$ cat src/rtl/matrix_host_ctrl.sv
`default_nettype none
// ============================================================================
// Module   : matrix_host_ctrl
// Brief    : Host command front-end for the 5x5 int8 matrix ALU. Loads the
//            operand matrices, sequences EXEC against the ALU handshake and
//            returns one response word per accepted command.
// Revision : 1.0
// ============================================================================
module matrix_host_ctrl #(
    parameter int TIMEOUT_CYCLES = 64,
    parameter int MAT_BITS       = 200
) (
    input  logic                clk,
    input  logic                rst_n,
    input  logic                cmd_valid,
    output logic                cmd_ready,
    input  logic [31:0]         cmd_data,
    output logic                rsp_valid,
    input  logic                rsp_ready,
    output logic [15:0]         rsp_data,
    output logic [MAT_BITS-1:0] alu_a_flat,
    output logic [MAT_BITS-1:0] alu_b_flat,
    output logic [2:0]          alu_opcode,
    output logic [7:0]          alu_f,
    output logic [2:0]          alu_n,
    input  logic [MAT_BITS-1:0] alu_c_flat,
    input  logic                alu_overflow,
    input  logic                alu_done,
    output logic                busy
);

    localparam logic [1:0] c_IDLE   = 2'd0;
    localparam logic [1:0] c_SETTLE = 2'd1;
    localparam logic [1:0] c_WAIT   = 2'd2;
    localparam logic [1:0] c_RESP   = 2'd3;

    localparam logic [2:0] c_CMD_LOAD_A = 3'b001;
    localparam logic [2:0] c_CMD_LOAD_B = 3'b010;
    localparam logic [2:0] c_CMD_EXEC   = 3'b011;
    localparam logic [2:0] c_CMD_READ_C = 3'b100;
    localparam logic [2:0] c_CMD_CLEAR  = 3'b101;

    localparam int               c_CNT_W    = (TIMEOUT_CYCLES > 1) ? $clog2(TIMEOUT_CYCLES) : 1;
    localparam logic [c_CNT_W-1:0] c_CNT_LAST = c_CNT_W'(TIMEOUT_CYCLES - 1);
    localparam int               c_IDX_W    = $clog2(MAT_BITS);
    localparam logic [4:0]       c_IDX_MAX  = 5'd24;

    logic [1:0]          r_state;
    logic [1:0]          w_state_nxt;
    logic [MAT_BITS-1:0] r_a;
    logic [MAT_BITS-1:0] r_b;
    logic [MAT_BITS-1:0] r_c;
    logic                r_ovf;
    logic [2:0]          r_alu_opcode;
    logic [7:0]          r_alu_f;
    logic [2:0]          r_alu_n;
    logic [15:0]         r_rsp_data;
    logic [c_CNT_W-1:0]  r_cnt;

    logic                w_accept;
    logic [2:0]          w_cmd;
    logic [4:0]          w_idx;
    logic [7:0]          w_data;
    logic [2:0]          w_op;
    logic [2:0]          w_size;
    logic                w_idx_ok;
    logic [c_IDX_W-1:0]  w_base;
    logic                w_cnt_last;
    logic                w_unused;

    assign w_cmd      = cmd_data[2:0];
    assign w_idx      = cmd_data[7:3];
    assign w_data     = cmd_data[15:8];
    assign w_op       = cmd_data[18:16];
    assign w_size     = cmd_data[21:19];
    assign w_unused   = ^cmd_data[31:22];
    assign w_idx_ok   = (w_idx <= c_IDX_MAX);
    assign w_base     = c_IDX_W'(w_idx) << 3;
    assign w_accept   = cmd_valid && cmd_ready;
    assign w_cnt_last = (r_cnt == c_CNT_LAST);

    function automatic logic [15:0] build_rsp(input logic timeout, input logic bad,
                                              input logic ovf, input logic [7:0] data);
        return {5'b0, timeout, bad, ovf, data};
    endfunction

    // State register
    always_ff @(posedge clk) begin
        if (!rst_n) begin
            r_state <= c_IDLE;
        end else begin
            r_state <= w_state_nxt;
        end
    end

    // Next-state logic; EXEC with op 000 never touches the ALU
    always_comb begin
        w_state_nxt = r_state;
        case (r_state)
            c_IDLE: begin
                if (w_accept) begin
                    if ((w_cmd == c_CMD_EXEC) && (w_op != 3'b000)) begin
                        w_state_nxt = c_SETTLE;
                    end else begin
                        w_state_nxt = c_RESP;
                    end
                end
            end
            c_SETTLE: w_state_nxt = c_WAIT;
            c_WAIT: begin
                if (alu_done || w_cnt_last) begin
                    w_state_nxt = c_RESP;
                end
            end
            c_RESP: begin
                if (rsp_ready) begin
                    w_state_nxt = c_IDLE;
                end
            end
            default: w_state_nxt = c_IDLE;
        endcase
    end

    // Handshake outputs; cmd_ready is also gated while reset is asserted
    always_comb begin
        cmd_ready = 1'b0;
        rsp_valid = 1'b0;
        busy      = 1'b0;
        cmd_ready = rst_n && (r_state == c_IDLE);
        rsp_valid = (r_state == c_RESP);
        busy      = (r_state != c_IDLE);
    end

    // Operand, result and response registers
    always_ff @(posedge clk) begin
        if (!rst_n) begin
            r_a          <= '0;
            r_b          <= '0;
            r_c          <= '0;
            r_ovf        <= 1'b0;
            r_alu_opcode <= 3'b000;
            r_alu_f      <= 8'h00;
            r_alu_n      <= 3'd5;
            r_rsp_data   <= 16'h0000;
            r_cnt        <= '0;
        end else begin
            case (r_state)
                c_IDLE: begin
                    if (w_accept) begin
                        case (w_cmd)
                            c_CMD_LOAD_A: begin
                                if (w_idx_ok) begin
                                    r_a[w_base +: 8] <= w_data;
                                end
                                r_rsp_data <= build_rsp(1'b0, !w_idx_ok, 1'b0, w_data);
                            end
                            c_CMD_LOAD_B: begin
                                if (w_idx_ok) begin
                                    r_b[w_base +: 8] <= w_data;
                                end
                                r_rsp_data <= build_rsp(1'b0, !w_idx_ok, 1'b0, w_data);
                            end
                            c_CMD_EXEC: begin
                                if (w_op == 3'b000) begin
                                    r_rsp_data <= build_rsp(1'b0, 1'b1, 1'b0, 8'h00);
                                end else begin
                                    r_alu_opcode <= w_op;
                                    r_alu_f      <= w_data;
                                    r_alu_n      <= w_size;
                                    r_cnt        <= '0;
                                end
                            end
                            c_CMD_READ_C: begin
                                r_rsp_data <= build_rsp(1'b0, !w_idx_ok, r_ovf,
                                                        w_idx_ok ? r_c[w_base +: 8] : 8'h00);
                            end
                            c_CMD_CLEAR: begin
                                r_a        <= '0;
                                r_b        <= '0;
                                r_c        <= '0;
                                r_ovf      <= 1'b0;
                                r_rsp_data <= 16'h0000;
                            end
                            default: begin
                                r_rsp_data <= 16'h0000;
                            end
                        endcase
                    end
                end
                c_WAIT: begin
                    // A late done on the final count still counts as completion
                    if (alu_done) begin
                        r_c          <= alu_c_flat;
                        r_ovf        <= alu_overflow;
                        r_alu_opcode <= 3'b000;
                        r_rsp_data   <= build_rsp(1'b0, 1'b0, alu_overflow, alu_c_flat[7:0]);
                    end else if (w_cnt_last) begin
                        r_alu_opcode <= 3'b000;
                        r_rsp_data   <= build_rsp(1'b1, 1'b0, 1'b0, 8'h00);
                    end else begin
                        r_cnt <= r_cnt + 1'b1;
                    end
                end
                default: begin
                end
            endcase
        end
    end

    assign rsp_data   = r_rsp_data;
    assign alu_a_flat = r_a;
    assign alu_b_flat = r_b;
    assign alu_opcode = r_alu_opcode;
    assign alu_f      = r_alu_f;
    assign alu_n      = r_alu_n;

endmodule
`default_nettype wire

$ cat config.mk
export PLATFORM = ihp-sg13g2
export DESIGN_NAME = matrix_host_ctrl
export DESIGN_NICKNAME = d
export VERILOG_FILES = /design/src/rtl/matrix_host_ctrl.sv
export SDC_FILE = /design/constraint.sdc
export NUM_CORES = 1
export LEC_CHECK = 0
export CORE_AREA = 18 18 480 253
export DETAILED_ROUTE_END_ITERATION = 10
export DIE_AREA = 0 0 498 271
export DONT_BUFFER_PORTS = 1
export GPL_ROUTABILITY_DRIVEN = 1
export PLACE_DENSITY = 0.73
export SYNTH_ARGS = -nofsm -noshare
export SYNTH_HDL_FRONTEND = slang
export SYNTH_SLANG_ARGS = --single-unit
$ cat constraint.sdc
create_clock -name clk -period 1.9 [get_ports clk]
set_input_delay 0.38 -clock clk [delete_from_list [all_inputs] [get_ports clk]]
set_output_delay 0.38 -clock clk [all_outputs]
set_load 0.01 [all_outputs]
==> reports/metrics.cfg, run 1 <==
[logic_synthesis]
synthFlopType = dfrbpq_1
synth_most_common_cell = dfrbpq_1
synth-seq-area-share_pct = 53.2
yosys_warnings = 1
avgSynthCellArea_um2 = 17.7
synth-seq-cells = 634
synth.distinct_cells = 38
yosys.area.top_type = dfrbpq_1
synth_area_um2 = 58400
syn_inst = 3293
synth_top_area_share_pct = 53.2
yosys-top-cells-area = dfrbpq_1, a21oi_1, nand2_1
synthTopCellsByCount = dfrbpq_1, nand2_1, a21oi_1

[critical_path]
worstSetupPathType = reg2reg
slowest_delay_ns = 0.18
crit_path_end_kind = register
crit_top_cell = buf_1
path_cells = buf_1 -> nor2_1 -> a21o_1 -> and2_1 -> buf_8 -> buf_1 -> buf_1 -> nand3_1 -> a21oi_1
cp-start-kind = register
critPathSlowestCell = dfrbpq_1
cp_data_arrival_time_ns = 1.81
crit_required_ns = 2.10
crit_fanout = 8

[sta]
worstMarginPinSlew_ns = 0.458
fin_crit_ns = 1.61
holdWs_ns = 0.147
fin_ws_ns = 0.288
drv_fanout = 1
hold_violations = 0
final.setup.tns_ns = 0
relSlewSlack_pct = 81.7
slew_violations = 0
setup_viol = 0
period_share_pct = 84.8
rsz0062_at_grt = false
skew_ns = 0.00570
max_clock_freq_ghz = 0.621

[run_status]
status = finished, violations left
violations = max-fanout violations

[placement]
io_buffers = 0
pre_cts_ws_ns = -0.0606
dpl.hpwl_um = 113000
routabilityCongestion = 0.566

[clock_network]
cts_tree = built
cts_buffers = 97
cts_resized = 0
clockBufferDepth = 3
postCtsSetupBuffers = 0
clock-root-buffer = buf_16
htree_levels = 4
clk_latency_ns = 0.33
cts.sinks = 634
cts_hold_buf = 0
clk_pin_slew_ns = 0.02

[power]
total_leakage_power_uw = 2.84
switchingPower_uw = 4960
ir_worst_vdd_v = 0.0304
power_density_nw_per_um2 = 464
combPwrFrac_pct = 4.2
pwr-share-clk_pct = 37.1
seqPwrFrac_pct = 58.7
internal_power_uw = 26200
switching_share_pct = 15.9

[die]
die_w_um = 498
core-area_um2 = 106000
dieArea_um2 = 135000
die_y_um = 271
start_util_pct = 54.9
rows = 61
nWellTaps = 0
io_pins = 671

[grt]
grt_first_pass_wirelength_um = 205000
globalRouteTotalUtil_pct = 13.2
grt_pass1_vias = 25000
grt_max_degree = 160
antenna_found_initial = 0
grt_overflow_total = 0

[run]
cap_violations = 0

[routing]
num_vias = 25800
dr.pass1.iters = 5
ant_nets = 0
drtIter0Drc = 1783
drcViolationCount = 0
vias_per_cell = 6.32
wirelength_um = 144000
wl_per_cell_um = 35.2

[layout]
area_delta_synth_final_pct = 14.8
fill_cells = 5209
nets = 4322
drive_gt1_share_pct = 9.53
antenna-diode-count = 0

[worst_hold_path]
hold_path_class = in2reg

-- final cells by class --
class	instances	area (um^2)	share of cell area [%]
clock buffer	98	4450	6.63
inverter	13	70.8	0.105
timing repair buffer	411	3910	5.83
sequential	634	31100	46.3
multi-input combinational	2288	23000	34.2
tie	639	4640	6.91
-- worst paths after layout --
path	start	end	slack, ns	depth (start not counted)
min reg2reg	r_c[174]	r_c[174]	0.29	2
min	rst_n	alu_n[2]	0.15	1
max	r_state[1]	r_c[19]	0.29	9
max reg2reg	r_state[1]	r_c[19]	0.29	9
-- registers in the layout, indices dropped and copies added, names as in the netlist --
| name | cells |
|---|---|
| alu_f | 8 |
| r_c | 200 |
| alu_n | 3 |
| alu_opcode | 3 |
| r_ovf | 1 |
| r_cnt | 6 |
| alu_b_flat | 200 |
| r_state | 2 |
| rsp_data | 11 |
| alu_a_flat | 200 |
-- power groups by stage --
stage               Sequential (uW)  Combinational, uW  Clock (uW)
global route                  18300               1410       12100
floorplan                     18400               1010           0
global placement              18400               1220           0
finish                        18300               1290       11500
CTS                           18300               1250       11600
detailed placement            18400               1250           0
-- through the flow --
stage	cell area, um^2	power, uW	util [%]	std cells
6_report	67100	31100	63.0	4083
5_1_grt	67100	31800	63.0	4083
4_1_cts	67100	31100	63.0	4083
3_5_place_dp	62600	19700	58.8	3985
3_3_place_gp	62600	19600	58.8	3983
2_1_floorplan	63100	19400	-	3930
-- cells by family (layout without fill, tap and decap cells) --
| logic type | count (synthesis) | after routing | synth area share, % |
|---|---|---|---|
| xor+xnor | 6 | 6 | 0.149 |
| flops | 634 | 634 | 53.2 |
| other cells | 2 | 639 | 0.0248 |
| simple gates | 1497 | 1497 | 21.9 |
| mux | 166 | 166 | 6.56 |
| compound gates | 619 | 619 | 10.7 |
| buf+inv | 369 | 522 | 7.52 |
-- layout by cell type, fill, tap and decap left out, types with 80 or more instances in the layout --
| master | count |
|---|---|
| nand2b_1 | 259 |
| dfrbpq_1 | 634 |
| nand3_1 | 251 |
| nor2_1 | 204 |
| tiehi | 634 |
| buf_16 | 99 |
| buf_1 | 283 |
| a21oi_1 | 375 |
| mux2_1 | 125 |
| a21oi_2 | 80 |
| and2_1 | 173 |
| nand2_1 | 462 |
| o21ai_1 | 80 |
-- layer usage --
layer | global-route usage, % | wire length [um] | vias up
Metal5 | 0 | 184 | -
Metal4 | 0.899 | 7590 | 12
Metal3 | 18.8 | 56600 | 886
Metal2 | 35.2 | 79500 | 12400
Metal1 | - | - | 12600
-- worst max-delay path, delay by kind of cell, from the launching register on --
kind / cells / cell delay (ns)
flip-flops: 1 / 0.18
buffers and inverters: 4 / 0.61
AO/OA/AOI/OAI: 2 / 0.25
AND/OR/NAND/NOR: 3 / 0.43
No activity file was read; power rests on OpenSTA's default activity.
==> run 2, diff against run 1 <==
Clock period 1.9 ns to 1.6 ns, I/O delays scaled along.
==> run 2 against run 1 <==
Compared with the run above: the run still ends with max-fanout violations unresolved; clock skew up 0.0016 ns; critical path depth is 2 higher; power rose by 19%; register-to-register slack got worse by 0.22 ns; largest cell class unchanged.
==> reports/metrics.cfg, run 2 (same netlist as run 1, synthesis figures left out) <==
[placement]
io_buffers = 0  ; unchanged
routabilityCongestion = 0.566  ; about the same
post_dp_cell_area_um2 = 65000  ; +3.8%
dpl.hpwl_um = 114000  ; +0.95%

[clock_network]
cts.sinks = 634  ; unchanged
htree_levels = 4  ; unchanged
cts_tree = built
clock-root-buffer = buf_16
clk_pin_slew_ns = 0.03  ; about the same
clockBufferDepth = 3  ; unchanged
cts_hold_buf = 0  ; unchanged
clk_latency_ns = 0.33  ; about the same
cts_buffers = 97  ; unchanged

[grt]
grt_pass1_vias = 25500  ; +1.9%
grt_first_pass_wirelength_um = 206000  ; +0.65%
grt_max_degree = 160  ; unchanged
grt_overflow_total = 0  ; unchanged
globalRouteTotalUtil_pct = 13.3  ; +0.050 points
antenna_found_initial = 0  ; unchanged

[critical_path]
crit_required_ns = 1.80  ; -0.30 ns
slowest_delay_ns = 0.22  ; +0.04 ns
cp_data_arrival_time_ns = 1.73  ; -0.08 ns
crit_fanout = 8  ; unchanged
crit_path_end_kind = register
critPathSlowestCell = dfrbpq_1
worstSetupPathType = reg2reg
crit_top_cell = buf_1
path_cells = buf_1 -> and2_1 -> a21o_1 -> buf_1 -> nand2_1 -> buf_4 -> buf_4 -> buf_1 -> buf_1 -> nand2_1 -> a21oi_1
rrSetupSlack_ns = 0.07  ; -0.22 ns
cp-start-kind = register

[sta]
relSlewSlack_pct = 84.3  ; +2.5 points
drv_fanout = 1  ; unchanged
final.setup.tns_ns = 0  ; unchanged
fin_crit_ns = 1.53  ; -0.0817 ns
setup_viol = 0  ; unchanged
slew_violations = 0  ; unchanged
holdWs_ns = 0.0854  ; -0.0615 ns
rsz0062_at_grt = true
hold_violations = 0  ; unchanged
skew_ns = 0.00730  ; +0.00160 ns
max_clock_freq_ghz = 0.654  ; +5.3%
period_share_pct = 95.6  ; +11 points
worstMarginPinSlew_ns = 0.394  ; -0.0636 ns

[routing]
vias_per_cell = 6.24  ; -1.3%
dr.pass1.iters = 5  ; unchanged
wirelength_um = 145000  ; +0.63%
drtIter0Drc = 1815  ; +1.8%
drcViolationCount = 0  ; unchanged
ant_nets = 0  ; unchanged
num_vias = 26100  ; +1.1%
wl_per_cell_um = 34.6  ; -1.8%

[die]
start_util_pct = 54.9  ; unchanged
dieArea_um2 = 135000  ; unchanged
die_y_um = 271  ; unchanged
die_w_um = 498  ; unchanged
rows = 61  ; unchanged
nWellTaps = 0  ; unchanged
io_pins = 671  ; unchanged
core-area_um2 = 106000  ; unchanged

[power]
ir_worst_vdd_v = 0.0203  ; -33%
internal_power_uw = 31200  ; +19%
seqPwrFrac_pct = 58.5  ; -0.2 points
power_density_nw_per_um2 = 532  ; +15%
pwr-share-clk_pct = 36.9  ; -0.2 points
total_leakage_power_uw = 2.75  ; -3.1%
combPwrFrac_pct = 4.6  ; +0.4 points
switchingPower_uw = 5910  ; +19%
switching_share_pct = 15.9  ; -0.017 points

[layout]
final_cell_area_um2 = 69800  ; +4.0%
nets = 4421  ; +2.3%
area_delta_synth_final_pct = 19.4
antenna-diode-count = 0  ; unchanged
final_cell_mix = dfrbpq_1, tiehi, nand2_1
drive_gt1_share_pct = 13.7  ; +4.2 points

[run_status]
status = finished, violations left
violations = max-fanout violations

[run]
cap_violations = 0  ; unchanged

[worst_hold_path]
hold_path_class = in2reg

-- run 2: metal layers --
layer   wire [um]  vias to the layer above  global-route usage, %  share of wire, %
Metal1          -                    12800                      -                 -
Metal2      81000                    12500                   35.5                56
Metal3      56300                      821                   18.7                39
Metal4       7370                        2                  0.896               5.1
Metal5         41                        -                      0             0.028
-- run 2: timing repair --
| item | CTS | global route |
|---|---|---|
| resized for setup | 0 | 52 |
| setup buffers | 0 | 7 |
| endpoints found under the setup margin | 0 | 73 |
-- run 2: critical path, delay by kind of cell (launching register included) --
family / cells / cell delay, ns
and+or+nand+nor: 3 / 0.21
buffers and inverters: 6 / 0.78
DFF: 1 / 0.22
AOI/OAI and AO/OA: 2 / 0.19
-- run 2: final cells by class --
cell class / count / area [um^2]
Timing Repair Buffer: 510 / 6410
Clock buffer: 98 / 4450
Multi-Input combinational cell: 2288 / 23100
Fill cell: 5009 / 36700
Sequential cell: 634 / 31100
Inverter: 13 / 70.8
Tie cell: 639 / 4640
-- run 2: metrics by stage --
stage | instances | setup WS (ns) | util, % | total power, uW
global placement | 4074 | -0.200 | 61.0 | 23500
detailed placement | 4077 | -0.203 | 61.0 | 23500
global route | 4182 | -0.0396 | 65.5 | 37900
floorplan | 3930 | 0.00949 | - | 23100
finish | 4182 | 0.0701 | 65.5 | 37100
CTS | 4175 | 0.0589 | 65.2 | 37100
-- run 2: final timing paths --
check | start | to | cells after the start
min | rst_n | alu_n[0] | 1
max | r_state[1] | r_c[56] | 11
max reg2reg | r_state[1] | r_c[56] | 11
min reg2reg | r_c[60] | r_c[60] | 2
-- run 2: power groups by stage --
stage	Clock, uW	Combinational [uW]	Sequential, uW
4_1_cts	13700	1650	21700
3_5_place_dp	0	1640	21900
3_3_place_gp	0	1610	21900
5_1_grt	14300	1870	21700
6_report	13700	1710	21700
2_1_floorplan	0	1200	21900
